==> src/rtl/locker_pkg.sv <==
// Shared types and constants for the lock's keypad front end.
// Includes small helpers for row priority and column decoding.
package locker_pkg;

   typedef enum logic [1:0] {
      SCAN     = 2'd0,
      DEBOUNCE = 2'd1,
      HELD     = 2'd2,
      RELEASE  = 2'd3
   } scan_state_t;

   localparam int KEY_ROWS   = 4;
   localparam int KEY_COLS   = 4;
   localparam int KEY_CODE_W = 4;

   localparam logic [KEY_COLS-1:0] COL_RESET = 4'b1110;

   // Lowest-index active-low row wins when several rows are low.
   function automatic logic [1:0] lowest_low_row(input logic [KEY_ROWS-1:0] rows);
      logic [1:0] idx;
      idx = 2'd0;
      for (int i = KEY_ROWS - 1; i >= 0; i--) begin
         if (!rows[i]) idx = 2'(i);
      end
      return idx;
   endfunction

   function automatic logic [1:0] col_index(input logic [KEY_COLS-1:0] cols);
      logic [1:0] idx;
      idx = 2'd0;
      for (int i = 0; i < KEY_COLS; i++) begin
         if (!cols[i]) idx = 2'(i);
      end
      return idx;
   endfunction

endpackage

==> src/rtl/sync_2ff.sv <==
// Two-flop synchronizer for asynchronous inputs; resets to all-ones
// so that idle active-low lines read as inactive.
module sync_2ff #(
   parameter int WIDTH = 1
) (
   input  logic             CLK,
   input  logic             RST_N,
   input  logic [WIDTH-1:0] D,
   output logic [WIDTH-1:0] Q
);

   logic [WIDTH-1:0] meta;

   always_ff @(posedge CLK or negedge RST_N) begin
      if (!RST_N) begin
         meta <= '1;
         Q    <= '1;
      end else begin
         meta <= D;
         Q    <= meta;
      end
   end

endmodule

==> src/rtl/keypad_scanner.sv <==
// 4x4 matrix keypad scanner with press and release debouncing.
// Advances only on SCAN_TICK; emits one KEY_VALID pulse per accepted press.
module keypad_scanner
   import locker_pkg::*;
#(
   parameter int DEBOUNCE_TICKS = 4,
   parameter int CNT_WIDTH      = 4
) (
   input  logic                  CLK,
   input  logic                  RST_N,
   input  logic                  SCAN_TICK,
   input  logic [KEY_ROWS-1:0]   ROW_IN,
   output logic [KEY_COLS-1:0]   COL_OUT,
   output logic [KEY_CODE_W-1:0] KEY_CODE,
   output logic                  KEY_VALID,
   output logic                  KEY_HELD
);

   localparam logic [CNT_WIDTH-1:0] DEB_LAST = CNT_WIDTH'(DEBOUNCE_TICKS);
   localparam logic [CNT_WIDTH-1:0] CNT_ONE  = CNT_WIDTH'(1);

   scan_state_t           state_q, state_d;
   logic [CNT_WIDTH-1:0]  count_q, count_d, cnt_inc;
   logic [1:0]            row_q, row_d;
   logic [KEY_COLS-1:0]   col_q, col_d, col_next;
   logic [KEY_CODE_W-1:0] code_q, code_d;
   logic                  valid_q, valid_d;
   logic                  held_q, held_d;
   logic [KEY_ROWS-1:0]   row_sync;
   logic                  any_low, row_low;
   logic                  accept, resume_scan;

   sync_2ff #(.WIDTH(KEY_ROWS)) u_row_sync (
      .CLK   (CLK),
      .RST_N (RST_N),
      .D     (ROW_IN),
      .Q     (row_sync)
   );

   assign any_low  = ~&row_sync;
   assign row_low  = ~row_sync[row_q];
   assign cnt_inc  = count_q + CNT_ONE;
   assign col_next = {col_q[KEY_COLS-2:0], col_q[KEY_COLS-1]};

   always_ff @(posedge CLK or negedge RST_N) begin
      if (!RST_N) begin
         state_q <= SCAN;
         count_q <= '0;
         row_q   <= '0;
         col_q   <= COL_RESET;
         code_q  <= '0;
         valid_q <= 1'b0;
         held_q  <= 1'b0;
      end else begin
         state_q <= state_d;
         count_q <= count_d;
         row_q   <= row_d;
         col_q   <= col_d;
         code_q  <= code_d;
         valid_q <= valid_d;
         held_q  <= held_d;
      end
   end

   // The column stays frozen from press detection until release is accepted.
   always_comb begin
      state_d     = state_q;
      count_d     = count_q;
      row_d       = row_q;
      col_d       = col_q;
      code_d      = code_q;
      held_d      = held_q;
      valid_d     = 1'b0;
      accept      = 1'b0;
      resume_scan = 1'b0;

      if (SCAN_TICK) begin
         case (state_q)
            SCAN: begin
               if (any_low) begin
                  row_d   = lowest_low_row(row_sync);
                  count_d = CNT_ONE;
                  if (DEBOUNCE_TICKS == 1) accept = 1'b1;
                  else                     state_d = DEBOUNCE;
               end else begin
                  col_d = col_next;
               end
            end
            DEBOUNCE: begin
               if (row_low) begin
                  count_d = cnt_inc;
                  if (cnt_inc == DEB_LAST) accept = 1'b1;
               end else begin
                  resume_scan = 1'b1;
               end
            end
            HELD: begin
               if (!row_low) begin
                  count_d = CNT_ONE;
                  if (DEBOUNCE_TICKS == 1) resume_scan = 1'b1;
                  else                     state_d = RELEASE;
               end
            end
            RELEASE: begin
               if (!row_low) begin
                  count_d = cnt_inc;
                  if (cnt_inc == DEB_LAST) resume_scan = 1'b1;
               end else begin
                  state_d = HELD;
               end
            end
            default: state_d = SCAN;
         endcase
      end

      if (accept) begin
         code_d  = {row_d, col_index(col_q)};
         held_d  = 1'b1;
         valid_d = 1'b1;
         state_d = HELD;
      end

      if (resume_scan) begin
         held_d  = 1'b0;
         state_d = SCAN;
         col_d   = col_next;
      end
   end

   assign COL_OUT   = col_q;
   assign KEY_CODE  = code_q;
   assign KEY_VALID = valid_q;
   assign KEY_HELD  = held_q;

endmodule

==> config.mk <==
export PLATFORM = ihp-sg13g2
export DESIGN_NAME = keypad_scanner
export DESIGN_NICKNAME = d
export VERILOG_FILES = /design/src/rtl/locker_pkg.sv /design/src/rtl/sync_2ff.sv /design/src/rtl/keypad_scanner.sv
export SDC_FILE = /design/constraint.sdc
export NUM_CORES = 1
export LEC_CHECK = 0
export ABC_AREA = 1
export BUFFER_PORTS_ARGS = -buffer_cell sg13g2_buf_2
export CAP_MARGIN = 20
export CORE_AREA = 18 18 81 84
export CTS_CLUSTER_SIZE = 7
export DETAILED_ROUTE_END_ITERATION = 8
export DIE_AREA = 0 0 99 102
export PLACE_DENSITY = 0.85
export SETUP_SLACK_MARGIN = 0.4
export SYNTH_ARGS = -nofsm -noshare
export SYNTH_HDL_FRONTEND = slang
export SYNTH_SLANG_ARGS = --single-unit
==> constraint.sdc <==
create_clock -name CLK -period 2.3 [get_ports CLK]
set_input_delay 0.345 -clock CLK [delete_from_list [all_inputs] [get_ports CLK]]
set_output_delay 0.345 -clock CLK [all_outputs]
set_load 0.02 [all_outputs]
==> ihp-sg13g2_excerpts/config.mk <==
# From ihp-sg13g2/config.mk (excerpt)
# A value set with ?= is a default, which the design's own settings replace.
export DONT_USE_CELLS += \
sg13g2_lgcp_1 \
sg13g2_sighold \
sg13g2_slgcp_1 \
sg13g2_dfrbp_2
export CORE_MARGIN ?= 17.5
export PLACE_DENSITY ?= 0.65
export MIN_ROUTING_LAYER    ?= Metal2
export MAX_ROUTING_LAYER    ?= Metal5
==> ihp-sg13g2_excerpts/tech.lef <==
# From ihp-sg13g2/lef/sg13g2_tech.lef (excerpt)
LAYER Metal2
  TYPE ROUTING ;
  DIRECTION VERTICAL ;
  PITCH 0.48 ;
  WIDTH 0.20 ;
END Metal2
LAYER Metal3
  TYPE ROUTING ;
  DIRECTION HORIZONTAL ;
  PITCH 0.42 ;
  WIDTH 0.20 ;
END Metal3
LAYER Metal4
  TYPE ROUTING ;
  DIRECTION VERTICAL ;
  PITCH 0.48 ;
  WIDTH 0.20 ;
END Metal4
LAYER Metal5
  TYPE ROUTING ;
  DIRECTION HORIZONTAL ;
  PITCH 0.42 ;
  WIDTH 0.20 ;
END Metal5
# From ihp-sg13g2/lef/sg13g2_stdcell.lef (excerpt)
SITE CoreSite
  CLASS CORE ;
  SIZE 0.48 BY 3.78 ;
END CoreSite
==> ihp-sg13g2_excerpts/setRC.tcl <==
# From ihp-sg13g2/setRC.tcl (excerpt)
# Resistance in kohm and capacitance in pF, per um of wire. Final timing uses extracted values instead.
set_layer_rc -layer Metal2 -resistance 2.53519E-03 -capacitance 1.69121E-04
set_layer_rc -layer Metal3 -resistance 1.54329E-03 -capacitance 1.82832E-04
set_layer_rc -layer Metal4 -resistance 6.31424E-04 -capacitance 1.66454E-04
set_layer_rc -layer Metal5 -resistance 6.84051E-04 -capacitance 8.57431E-05
set_wire_rc -signal -resistance 2.07259E-03 -capacitance 1.73072E-04
set_wire_rc -clock -resistance 2.48603E-03 -capacitance 1.44812E-04
==> ihp-sg13g2_excerpts/cells.lib <==
/* Parts of the Liberty data used for synthesis and timing (excerpt, values as in the source).
   Cells: for some kinds of gate, the type with the most instances after synthesis (run 1). It also
   covers part of the worst setup path after layout (run 1). Delay tables are given for some arcs of
   that path, cut to the rows and columns near its slews and loads. Where several tables fit an
   arc's edges, the slowest sets its delay; tables that set no delay on this path are left out. The
   other tables are samples, cut to their first index points. Everything else is left out. */
/* ihp-sg13g2/lib/sg13g2_stdcell_typ_1p20V_25C.lib */
library (sg13g2_stdcell_typ_1p20V_25C) {
  delay_model : table_lookup;
  capacitive_load_unit (1,pf);
  leakage_power_unit : "1pW";
  time_unit : "1ns";
  voltage_unit : "1V";
  nom_temperature : 25;
  nom_voltage : 1.2;
  operating_conditions (sg13g2_stdcell_typ_1p20V_25C) {
    process : 1;
    temperature : 25;
    voltage : 1.2;
  }
  lu_table_template (TIMING_DELAY_7x7ds1) {
    variable_1 : input_net_transition;
    variable_2 : total_output_net_capacitance;
  }
  power_lut_template (passive_POWER_7x1ds1) {
    variable_1 : input_transition_time;
  }
  cell (sg13g2_a21oi_1) {
    area : 9.072;
    cell_leakage_power : 114.477;
    pin (Y) {
      direction : "output";
      function : "!((A1*A2)+B1)";
    }
    pin (A1) {
      direction : "input";
      capacitance : 0.00301392;
    }
    pin (A2) {
      direction : "input";
      capacitance : 0.00304949;
    }
    pin (B1) {
      direction : "input";
      capacitance : 0.00287829;
    }
  }
  cell (sg13g2_buf_1) {
    area : 7.2576;
    pin (X) {
      direction : "output";
      function : "A";
      timing () {
        related_pin : "A";
        timing_sense : positive_unate;
        timing_type : combinational;
        cell_rise (TIMING_DELAY_7x7ds1) {
          index_1 ("0.0186, 0.0966");
          index_2 ("0.0234, 0.039, 0.0648");
          values ( \
            "0.115315, 0.158891, 0.230819", \
            "0.149228, 0.192875, 0.26469" \
          );
        }
      }
    }
    pin (A) {
      direction : "input";
      capacitance : 0.00226339;
    }
  }
  cell (sg13g2_dfrbpq_1) {
    area : 48.9888;
    cell_leakage_power : 510.516;
    pin (Q) {
      direction : "output";
      function : "IQ";
      timing () {
        related_pin : "CLK";
        timing_sense : non_unate;
        timing_type : rising_edge;
        cell_rise (TIMING_DELAY_7x7ds1) {
          index_1 ("0.0186, 0.0966");
          index_2 ("0.001, 0.0234");
          values ( \
            "0.156312, 0.221556", \
            "0.193883, 0.259702" \
          );
        }
      }
    }
    pin (CLK) {
      direction : "input";
      capacitance : 0.00276968;
      internal_power () {
        rise_power (passive_POWER_7x1ds1) {
          index_1 ("0.0186, 0.0966, 0.174");
          values ( \
            "0.0110468, 0.0106605, 0.0106869" \
          );
        }
      }
    }
    pin (D) {
      direction : "input";
      capacitance : 0.00141962;
    }
    pin (RESET_B) {
      direction : "input";
      capacitance : 0.00508666;
    }
    ff (IQ,IQN) {
      clear : "RESET_B'";
      clocked_on : "CLK";
      next_state : "D";
    }
  }
  cell (sg13g2_inv_1) {
    area : 5.4432;
    cell_leakage_power : 63.0032;
    pin (Y) {
      direction : "output";
      function : "!(A)";
    }
    pin (A) {
      direction : "input";
      capacitance : 0.00286745;
    }
  }
  cell (sg13g2_inv_8) {
    area : 18.144;
    pin (Y) {
      direction : "output";
      function : "!(A)";
      timing () {
        related_pin : "A";
        timing_sense : negative_unate;
        timing_type : combinational;
        cell_fall (TIMING_DELAY_7x7ds1) {
          index_1 ("0.174, 0.3294, 0.6408");
          index_2 ("0.001, 0.1872");
          values ( \
            "0.0387197, 0.151832", \
            "0.0482215, 0.202612", \
            "0.0610033, 0.277622" \
          );
        }
      }
    }
    pin (A) {
      direction : "input";
      capacitance : 0.0224507;
    }
  }
  cell (sg13g2_nand2_1) {
    area : 7.2576;
    cell_leakage_power : 81.2456;
    pin (Y) {
      direction : "output";
      function : "!(A*B)";
    }
    pin (A) {
      direction : "input";
      capacitance : 0.00288593;
    }
    pin (B) {
      direction : "input";
      capacitance : 0.00297812;
    }
  }
  cell (sg13g2_nand2_2) {
    area : 10.8864;
    pin (Y) {
      direction : "output";
      function : "!(A*B)";
      timing () {
        related_pin : "A";
        timing_sense : negative_unate;
        timing_type : combinational;
        cell_fall (TIMING_DELAY_7x7ds1) {
          index_1 ("0.3294, 0.6408, 1.263");
          index_2 ("0.001, 0.0468");
          values ( \
            "0.0763355, 0.262417", \
            "0.099341, 0.346731", \
            "0.131764, 0.467953" \
          );
        }
      }
      timing () {
        related_pin : "B";
        timing_sense : negative_unate;
        timing_type : combinational;
        cell_fall (TIMING_DELAY_7x7ds1) {
          index_1 ("0.0186, 0.0966");
          index_2 ("0.001, 0.0468");
          values ( \
            "0.0335398, 0.133185", \
            "0.0573555, 0.170153" \
          );
        }
      }
    }
    pin (A) {
      direction : "input";
      capacitance : 0.00559162;
    }
    pin (B) {
      direction : "input";
      capacitance : 0.00571313;
    }
  }
  cell (sg13g2_nor2_2) {
    area : 10.8864;
    pin (Y) {
      direction : "output";
      function : "!(A+B)";
      timing () {
        related_pin : "B";
        timing_sense : negative_unate;
        timing_type : combinational;
        cell_rise (TIMING_DELAY_7x7ds1) {
          index_1 ("0.0186, 0.0966");
          index_2 ("0.001, 0.0234, 0.039");
          values ( \
            "0.0310609, 0.0993172, 0.144975", \
            "0.0515849, 0.133242, 0.179925" \
          );
        }
      }
    }
    pin (A) {
      direction : "input";
      capacitance : 0.00580332;
    }
    pin (B) {
      direction : "input";
      capacitance : 0.00560432;
    }
  }
  cell (sg13g2_o21ai_1) {
    area : 9.072;
    cell_leakage_power : 126.64;
    pin (Y) {
      direction : "output";
      function : "!((A1+A2)*B1)";
      timing () {
        related_pin : "B1";
        timing_sense : negative_unate;
        timing_type : combinational;
        when : "(!A1 * A2)";
        cell_rise (TIMING_DELAY_7x7ds1) {
          index_1 ("0.0186, 0.0966, 0.174");
          index_2 ("0.001, 0.0234, 0.039, 0.0648");
          values ( \
            "0.0262113, 0.103863, 0.156151, 0.242507", \
            "0.049992, 0.147256, 0.200681, 0.287231", \
            "0.0625123, 0.18345, 0.241251, 0.329751" \
          );
        }
      }
    }
    pin (A1) {
      direction : "input";
      capacitance : 0.00337155;
    }
    pin (A2) {
      direction : "input";
      capacitance : 0.0033406;
    }
    pin (B1) {
      direction : "input";
      capacitance : 0.00320963;
    }
  }
}
# [Word level (Yosys, flattened, before mapping)]
# Cells that the tools add are included.
[word_totals] register_bits=26 in_bits=7 output_inout_bits=10 elab_cells=72
[op_classes] addsub=1 order_cmp=1 n_eq_ne=11 muxes=39 n_reduce_logical=11
[ops] operator="4-bit two-way mux" count=8
[ops] operator="2-bit two-way mux" count=15
[ops] operator="4-bit case mux with 4 select lines" count=1
[ops] operator="1-bit two-way mux" count=12
[ops] operator="4-bit != test (second input constant)" count=3
[ops] operator="5-bit AND reduction" count=2
[ops] operator="2-bit != test (second input constant)" count=4
[ops] operator="2-bit nonzero test" count=4
[ops] operator="2-bit case mux with 3 select lines" count=1
[ops] operator="5-bit nonzero test" count=1
[ops] operator="4-bit by 1-bit adder with 4-bit output (second input constant)" count=1
[ops] operator="2-bit == test (second input constant)" count=2
[ops] operator="4-bit by 3-bit == test with 1-bit output (second input constant)" count=1
[ops] operator="4-bit AND reduction" count=1
[ops] operator="2-bit by 3-bit < comparator with 1-bit output (second input constant)" count=1
[ops] operator="3-bit AND reduction" count=1
[ops] operator="3-bit nonzero test" count=1
[ops] operator="1-bit binary-select mux with 2-bit select" count=1
[ops] operator="2-bit by 1-bit == test with 1-bit output (second input constant)" count=1
[ops] operator="2-bit zero test" count=1
[ops] operator="1-bit case mux with 2 select lines" count=1

# [Longest topological paths before layout]
# Gate-level depths: netlist (run 1).
[depth] depth_word=8 depth_mapped=10 ltp_nobuf=10

# [Cells and area by module]
# A second synthesis (run 1) with hierarchy kept.
[unflattened] cells_unflattened=134 area_unflattened_um2=2184.5
[by_module_without_submodules] module="keypad_scanner" instances=1 cells_per_inst=118 area_each_um2=1734.6 seq_area_each_um2=881.8
[by_module_without_submodules] module="sync_2ff" instances=1 cells_per_inst=16 area_each_um2=450.0 seq_area_each_um2=391.9

# [Worst setup path before layout (run 1)]
# Ideal clock, no wire load.
[synth_timing] path_kind="reg-to-reg" from="register state_q[0]" to="register col_q[0] (netlist: COL_OUT[0])" setup_ns=0.127 t_arrival_ns=0.827 t_required_ns=2.173 slack_ns=1.347 path_stages_with_launch=11 path_buffers=2 period_less_slack_ns=0.953 cell_sequence="dfrbpq_1 buf_16 inv_8 nor2_2 nand2_2 nand2_2 nand3_1 o21ai_1 buf_8 nand2_2 o21ai_1"
[synth_via] elab_chain_len=5 word_cells_on_any_way=10 classes_between="eq/ne (2); mux (3); reduce/logical (5)"
[synth_rtl] element="start, declared" line="keypad_scanner.sv:22" rtl="scan_state_t state_q, state_d;"
[synth_rtl] element="start signal, assigned" line="keypad_scanner.sv:55" rtl="state_q <= state_d;"
[synth_rtl] element="2-bit == test / 2-bit by 1-bit == test with 1-bit output (equally long branches)" line="keypad_scanner.sv:78" rtl="case (state_q)"
[synth_rtl] element="1-bit case mux with 2 select lines" line="keypad_scanner.sv:78"
[synth_rtl] element="1-bit two-way mux" line="keypad_scanner.sv:77" rtl="if (SCAN_TICK) begin"
[synth_rtl] element="2-bit nonzero test (no line)"
[synth_rtl] element="3-bit AND reduction (no line)"
[synth_rtl] element="end signal, assigned" line="keypad_scanner.sv:58" rtl="col_q <= col_d;"
[synth_rtl] element="end, declared" line="keypad_scanner.sv:25" rtl="logic [KEY_COLS-1:0] col_q, col_d, col_next;"
# Several ways; a longest one is shown, not always the timed one.
# A chain may end at the register's enable or synchronous reset.

# [Worst setup path after layout (run 1)]
[layout_timing] from="register state_q[0]" to="register col_q[3] (netlist: COL_OUT[3])"
# Same word-level chain as after synthesis.

# [Cells and area after synthesis (run 1), for the excerpt's cell types]
[synth_cell_usage] lib_cell="dfrbpq_1" count=26 total_area_um2=1273.7
[synth_cell_usage] lib_cell="nand2_1" count=19 total_area_um2=137.9
[synth_cell_usage] lib_cell="inv_1" count=16 total_area_um2=87.1
[synth_cell_usage] lib_cell="nand2_2" count=10 total_area_um2=108.9
[synth_cell_usage] lib_cell="a21oi_1" count=10 total_area_um2=90.7
[synth_cell_usage] lib_cell="o21ai_1" count=10 total_area_um2=90.7
[synth_cell_usage] lib_cell="nor2_2" count=4 total_area_um2=43.5
[synth_cell_usage] lib_cell="inv_8" count=1 total_area_um2=18.1
[synth_cell_usage] lib_cell="types not in the excerpt (14)" count=33 total_area_um2=375.5
[synth_cell_usage] lib_cell="total" count=129 total_area_um2=2226.2

# [Slew, load and delay along the final worst setup path (run 1)]
# Loads are pin plus wire capacitance. Wire resistance can move a delay away from a plain table lookup.
[layout_path_start] path_kind="reg-to-reg" launch_clk_at_ns=0.2039
[layout_arcs] lib_cell="dfrbpq_1" pins="CLK->Q" edges="rise->rise" wire_delay_in_ns=0.0000 input_transition_ns=0.0696 output_load_pF=0.0086 arc_delay_ns=0.2032
[layout_arcs] lib_cell="buf_1" pins="A->X" edges="rise->rise" wire_delay_in_ns=0.0000 input_transition_ns=0.0448 output_load_pF=0.0574 arc_delay_ns=0.2207
[layout_arcs] lib_cell="inv_8" pins="A->Y" edges="rise->fall" wire_delay_in_ns=0.0014 input_transition_ns=0.2379 output_load_pF=0.0188 arc_delay_ns=0.0551
[layout_arcs] lib_cell="nor2_2" pins="B->Y" edges="fall->rise" wire_delay_in_ns=0.0002 input_transition_ns=0.0424 output_load_pF=0.0069 arc_delay_ns=0.0564
[layout_arcs] lib_cell="nand2_2" pins="B->Y" edges="rise->fall" wire_delay_in_ns=0.0001 input_transition_ns=0.0494 output_load_pF=0.0137 arc_delay_ns=0.0720
[layout_arcs] lib_cell="nand2_2" pins="A->Y" edges="fall->rise" wire_delay_in_ns=0.0002 input_transition_ns=0.0566 output_load_pF=0.0043 arc_delay_ns=0.0351
[layout_arcs] lib_cell="nand3_1" pins="B->Y" edges="rise->fall" wire_delay_in_ns=0.0000 input_transition_ns=0.0309 output_load_pF=0.0109 arc_delay_ns=0.1180
[layout_arcs] lib_cell="o21ai_1" pins="B1->Y" edges="fall->rise" wire_delay_in_ns=0.0001 input_transition_ns=0.1127 output_load_pF=0.0432 arc_delay_ns=0.2229
[layout_arcs] lib_cell="nand2_2" pins="A->Y" edges="rise->fall" wire_delay_in_ns=0.0004 input_transition_ns=0.4438 output_load_pF=0.0039 arc_delay_ns=0.0980
[layout_arcs] lib_cell="o21ai_1" pins="B1->Y" edges="fall->rise" wire_delay_in_ns=0.0000 input_transition_ns=0.0802 output_load_pF=0.0071 arc_delay_ns=0.0705
[layout_path_end] t_arrival_ns=1.3584 t_required_ns=2.3664 slack_ns=1.0080

==> key figures, run 1 <==
Timing
  – Fmax: between 700 and 800 MHz
  – Setup Skew: 0.00871 ns
  – Minimum clock period: ~1.3 ns
  – Max-fanout violation count: 0
  – RSZ-0062 raised after global routing: false
  – # setup viols final: 0
  – Max Slew Vio Count: 0
  – Setup TNS: 0 ns
  – Period utilization: 0.562
  – Slew @ Worst Pin: between 0.4 and 0.5 ns
  – Fin. Hold Viols: 0
  – Relative slew slack: 0.823

Clocking
  – CTS sink cnt: 26
  – CTS Hold Buffers Added: 0
  – Worst-path clk slew: ~0.070 ns
  – Cts repair resizes: 0
  – TritonCTS clock tree: done
  – Post-CTS setup buffer count: 0
  – CTS Buf Count: 5
  – Clk root buf: buf_2
  – Worst-skew pair later-pin latency: between 0.2 and 0.25 ns
  – CTS max path bufs: 2
  – H-tree levels: 2

Die
  – Full die area: about 0.01 mm2
  – Initial Util: 0.555
  – I/O pin count: 17
  – Die extent in x: 99 um
  – Tap cell count: 0
  – Die H: just over 100 um
  – Placement Rows: 17
  – Core box area: 0.00401 mm2

Finish
  – Layout Nets: 162
  – Commonest non-fill, non-tap cell in the layout: dfrbpq_1
  – Fraction of layout cells with a size suffix above 1: 0.284
  – Synthesis-to-layout area growth: 7.58%
  – Commonest cells after routing, fill and taps aside: dfrbpq_1, buf_2, nand2_1
  – Fin util: 0.597
  – Ant. Diodes: 0

Placement
  – Global placer's final weighted congestion: approximately 0.48
  – Detailed Place HPWL: 2410 um
  – IO Port Bufs: 16

Setup path
  – Cell family with most CP delay: simple AND/OR/NAND/NOR gates
  – Worst setup EP type: flop
  – Reg-to-reg critical path startpoint: state_q[0]
  – CP bufs+invs: 2
  – Arrival time worst endpoint: between 1 and 1.5 ns
  – Worst-path cell chain: buf_1 > inv_8 > nor2_2 > nand2_2 > nand2_2 > nand3_1 > o21ai_1 > nand2_2 > o21ai_1
  – Startpoint types: flop
  – Crit-path max cell delay: 0.22 ns
  – RR Endpoint: COL_OUT[3]
  – Worst Path Required: approximately 2.4 ns
  – CP Max Fanout: 8
  – Crit path depth: 9
  – R2R cell count: 9
  – Cell mode on critical path: nand2_2
  – Slowest cell on crit path: buf_1
  – Reg-to-reg slack, setup: between 1 and 1.5 ns
  – Crit Path Class: reg2reg

Global routing
  – Aggregate global-route resource usage: 0.0476
  – Initial antenna violation count: 0
  – Pin count of the biggest net entering global routing: 9
  – GRT overflow: 0
  – Vias in the first global route: 896
  – First-pass GRT wire length: about 5200 um

Routing
  – Detailed-router iteration count before antenna repair: 4
  – Via density per instance: around 5.6
  – Post-Route WL: 3060 um
  – DRC Markers: 0
  – Antenna-violating nets left: 0
  – Routed WL per cell: slightly below 20 um
  – DR vias: roughly 860
  – Initial drt markers: between 70 and 80

Yosys
  – Register area share after synthesis: 0.572
  – Average instance area after synthesis: 17.3 um2
  – Syn Nets: 136
  – Synth Register Bits: 26
  – Netlist cell types: 22
  – Mapped Cells: 129
  – Syn Std Cell Area: roughly 0.0022 mm2
  – Synth warnings: 1

Hold path
  – Hold path cells: 0
  – Worst min path class: reg2reg
  – Hold endpoint: u_row_sync.Q[0]
  – Worst Hold Launch: u_row_sync.meta[0]

Outcome
  – Status: complete, no violations

Job
  – Max-cap violations: 0

Pwr
  – P per Cell Area: about 570 mW/mm2
  – Final Power: roughly 1.4 mW
  – P_leak: 112 nW
  – Worst vdd ir: about 5400 uV
[power by group]
group          total, mW  internal [mW]  switching (mW)
Combinational      0.391          0.148           0.243
Clock              0.134         0.0462          0.0874
Sequential         0.835          0.778          0.0568
[stage by stage]
stage          instance area (um2)  hold WS (ns)  worst slack (ns)  std cells
6_report                      2400         0.192              1.01        155
2_1_floorplan                 2230         0.184              1.35        129
3_3_place_gp                  2340         0.184              1.11        148
5_1_grt                       2400         0.203             0.872        155
3_5_place_dp                  2340         0.184              1.06        148
4_1_cts                       2400         0.198              1.01        155
[cell type report]
type	count	area (um2)
clock buffers	5	45.4
clock inverters	2	10.9
fillers	223	1610
inverters	22	142
multi-input cells	79	742
flip-flops and latches	26	1270
repair buffers	21	181
[worst max path at each step]
stage               start  slack (ns)         end
2_1_floorplan  state_q[0]        1.35  COL_OUT[0]
3_3_place_gp   state_q[0]        1.11  COL_OUT[1]
3_5_place_dp   state_q[0]        1.06  COL_OUT[3]
4_1_cts        state_q[0]        1.01  COL_OUT[3]
5_1_grt        state_q[0]        0.87  COL_OUT[3]
6_report       state_q[0]        1.01  COL_OUT[3]
[flip-flops by register name, indices dropped and copies added, names as in the netlist]
register,count
count_q,4
KEY_VALID,1
COL_OUT,4
row_q,2
u_row_sync.Q,4
state_q,2
u_row_sync.meta,4
KEY_CODE,4
KEY_HELD,1
[per-layer routing]
metal,global-route usage,vias to the layer above,routed length [um]
Metal1,-,479,-
Metal2,0.115,368,1640
Metal3,0.0773,15,1320
Metal4,0.00188,0,100
Metal5,0,-,0
[cell families after synthesis]
group	count (synthesis)	share of synthesized area
simple gates	54	0.218
flops	26	0.572
buf+inv	24	0.0945
compound gates	22	0.0921
mux	2	0.0163
xor+xnor	1	0.00652
[synthesized netlist by cell type (all sizes together)]
cell type	n	area, um2
a22oi	1	10.8
nor2	10	87.1
nor3	1	16.3
dfrbpq	26	1270
buf	2	68.9
inv	22	142
nand2b	4	41.7
mux2	2	36.3
nand2	29	247
a21o	1	12.7
o21ai	10	90.7
nand3	8	72.6
nor2b	2	21.8
xnor2	1	14.5
a21oi	10	90.7
(Power assumes the default switching activity.)
==> run 2: changes to the inputs <==
CORE_AREA = not set   (was 18 18 81 84)
CORE_UTILIZATION = 56   (was not set)
DIE_AREA = not set   (was 0 0 99 102)
PLACE_DENSITY = 0.84   (was 0.85)
clock period = 1.3 ns   (was 2.3 ns; I/O delays follow)
==> run 2 against run 1 <==
Net effect:
- final cell count rose by 8.4%
- worst hold slack got worse by 0.10 ns
- clock skew rose by 0.0029 ns
- critical path depth did not move
- combinational power rose by 120%
==> key figures, run 2 (synthesis gave the netlist of run 1 again) <==
Routing
  – Antenna-violating nets left: 0
  – Detailed-router iteration count before antenna repair: 4
  – Initial drt markers: between 150 and 200
  – Metal4 WL post-DR: 171 um
  – Post-Route WL: 3760 um
  – Metal3 WL: around 1600 um
  – Via density per instance: 5.78
  – Metal2 WL: approximately 2000 um
  – DRC Markers: 0
  – Routed WL per cell: 22.4 um
  – DR vias: ~970

Setup path
  – Crit-path max cell delay: 0.24 ns
  – Crit Path Class: reg2reg
  – Arrival time worst endpoint: ~1.2 ns
  – Worst setup EP type: flop
  – Worst-path cell chain: inv_4 > nand2_2 > nand3_1 > nand2_2 > nor2b_2 > nor3_2 > inv_2 > a21oi_2 > nor2_2
  – Startpoint types: flop
  – CP Max Fanout: 5
  – Slowest cell on crit path: dfrbpq_2
  – Cell mode on critical path: nand2_2
  – Worst Path Required: approximately 1.4 ns

Global routing
  – First-pass GRT wire length: about 6000 um
  – Pin count of the biggest net entering global routing: 9
  – Vias in the first global route: about 940
  – Initial antenna violation count: 0
  – Aggregate global-route resource usage: 0.0620
  – GRT overflow: 0

Timing
  – Relative slew slack: 0.907
  – Slew @ Worst Pin: roughly 0.23 ns
  – Fin. Hold Viols: 0
  – Setup Skew: 0.0116 ns
  – # setup viols final: 0
  – Period utilization: 0.840
  – RSZ-0062 raised after global routing: true
  – Hold_ws: between 0.09 and 0.1 ns
  – Fmax: 916 MHz
  – Setup TNS: 0 ns
  – Max-fanout violation count: 0
  – Minimum clock period: ~1.1 ns
  – Max Slew Vio Count: 0

Die
  – Die extent in x: around 98 um
  – Placement Rows: 16
  – Full die area: a little under 0.01 mm2
  – Core box area: ~0.0038 mm2
  – I/O pin count: 17
  – Tap cell count: 0
  – Initial Util: 0.590
  – Die H: 98.1 um

Outcome
  – Status: complete, no violations

Hold path
  – Worst min path class: in2reg

Clocking
  – TritonCTS clock tree: done
  – CTS Hold Buffers Added: 0
  – Worst-skew pair later-pin latency: about 0.21 ns
  – Clk root buf: buf_2
  – H-tree levels: 2
  – CTS Buf Count: 5
  – CTS max path bufs: 2
  – CTS sink cnt: 26
  – Worst-path clk slew: 0.08 ns

Placement
  – Detailed Place HPWL: 2630 um
  – Global placer's final weighted congestion: just under 0.5
  – IO Port Bufs: 16

Job
  – Max-cap violations: 0

Pwr
  – Worst vdd ir: approximately 17,000 uV
  – P per Cell Area: ~1000 mW/mm2
  – P_leak: about 92 nW

Finish
  – Ant. Diodes: 0
  – Commonest non-fill, non-tap cell in the layout: buf_2
  – Number of fill cells: between 150 and 200
  – Fraction of layout cells with a size suffix above 1: 0.381
  – Layout Nets: around 180
  – Synthesis-to-layout area growth: 16.3%
  – Commonest cells after routing, fill and taps aside: buf_2, dfrbpq_1, inv_1
## run 2: repair_timing
item | 4_1_cts | 5_1_grt
setup buffers | 8 | 4
setup endpoints to repair | 13 | 18
hold endpoints to repair | 0 | 0
pin swaps | 5 | 6
gates resized for setup | 11 | 9
## run 2: power breakdown
group	total [mW]	internal, mW	switching (mW)
sequential	1.50	1.39	0.109
combinational	0.844	0.347	0.497
clock	0.249	0.0821	0.167
## run 2: cell type report
cell class / instances / area [um2] / share of cell area
inverters: 22 / 145 / 0.0561
multi-input cells: 79 / 777 / 0.300
clock buffers: 5 / 45.4 / 0.0175
repair buffers: 34 / 327 / 0.126
flip-flops and latches: 26 / 1280 / 0.496
clock inverters: 2 / 10.9 / 0.00420
## run 2: metal layers
metal | up-vias | global-route usage | part of all wire
Metal5 | - | 0 | 0
Metal4 | 0 | 0 | 0.045
Metal3 | 33 | 0.0925 | 0.42
Metal2 | 434 | 0.165 | 0.53
Metal1 | 504 | - | -
## run 2: worst max-delay path: cells and delay by family, from the launching register on
kind,cells,cell delay [ns]
and+or+nand+nor,6,0.51
buffers and inverters,2,0.15
DFF,1,0.24
AOI/OAI and AO/OA,1,0.08
## run 2: worst paths after layout
| kind | start | to | slack [ns] | cells after the start |
|---|---|---|---|---|
| min reg2reg | u_row_sync.meta[1] | u_row_sync.Q[1] | 0.19 | 0 |
| max in group asynchronous | RST_N | KEY_CODE[2] | 0.79 | 2 |
| min | ROW_IN[0] | u_row_sync.meta[0] | 0.09 | 2 |
| max reg2reg | row_q[0] | count_q[1] | 0.21 | 9 |
| max | row_q[0] | count_q[1] | 0.21 | 9 |
| min in group asynchronous | RST_N | KEY_CODE[0] | 0.20 | 1 |
## run 2: metrics by stage
stage	instance area [um2]	utilization	std cells	power [mW]	worst slack, ns
after global routing	2590	0.686	168	2.74	0.132
after global placement	2350	0.622	149	2.16	0.242
after detailed placement	2350	0.622	149	2.20	0.161
after CTS	2520	0.669	164	2.53	0.259
after floorplan	2230	-	129	2.06	0.376
final	2590	0.686	168	2.59	0.208
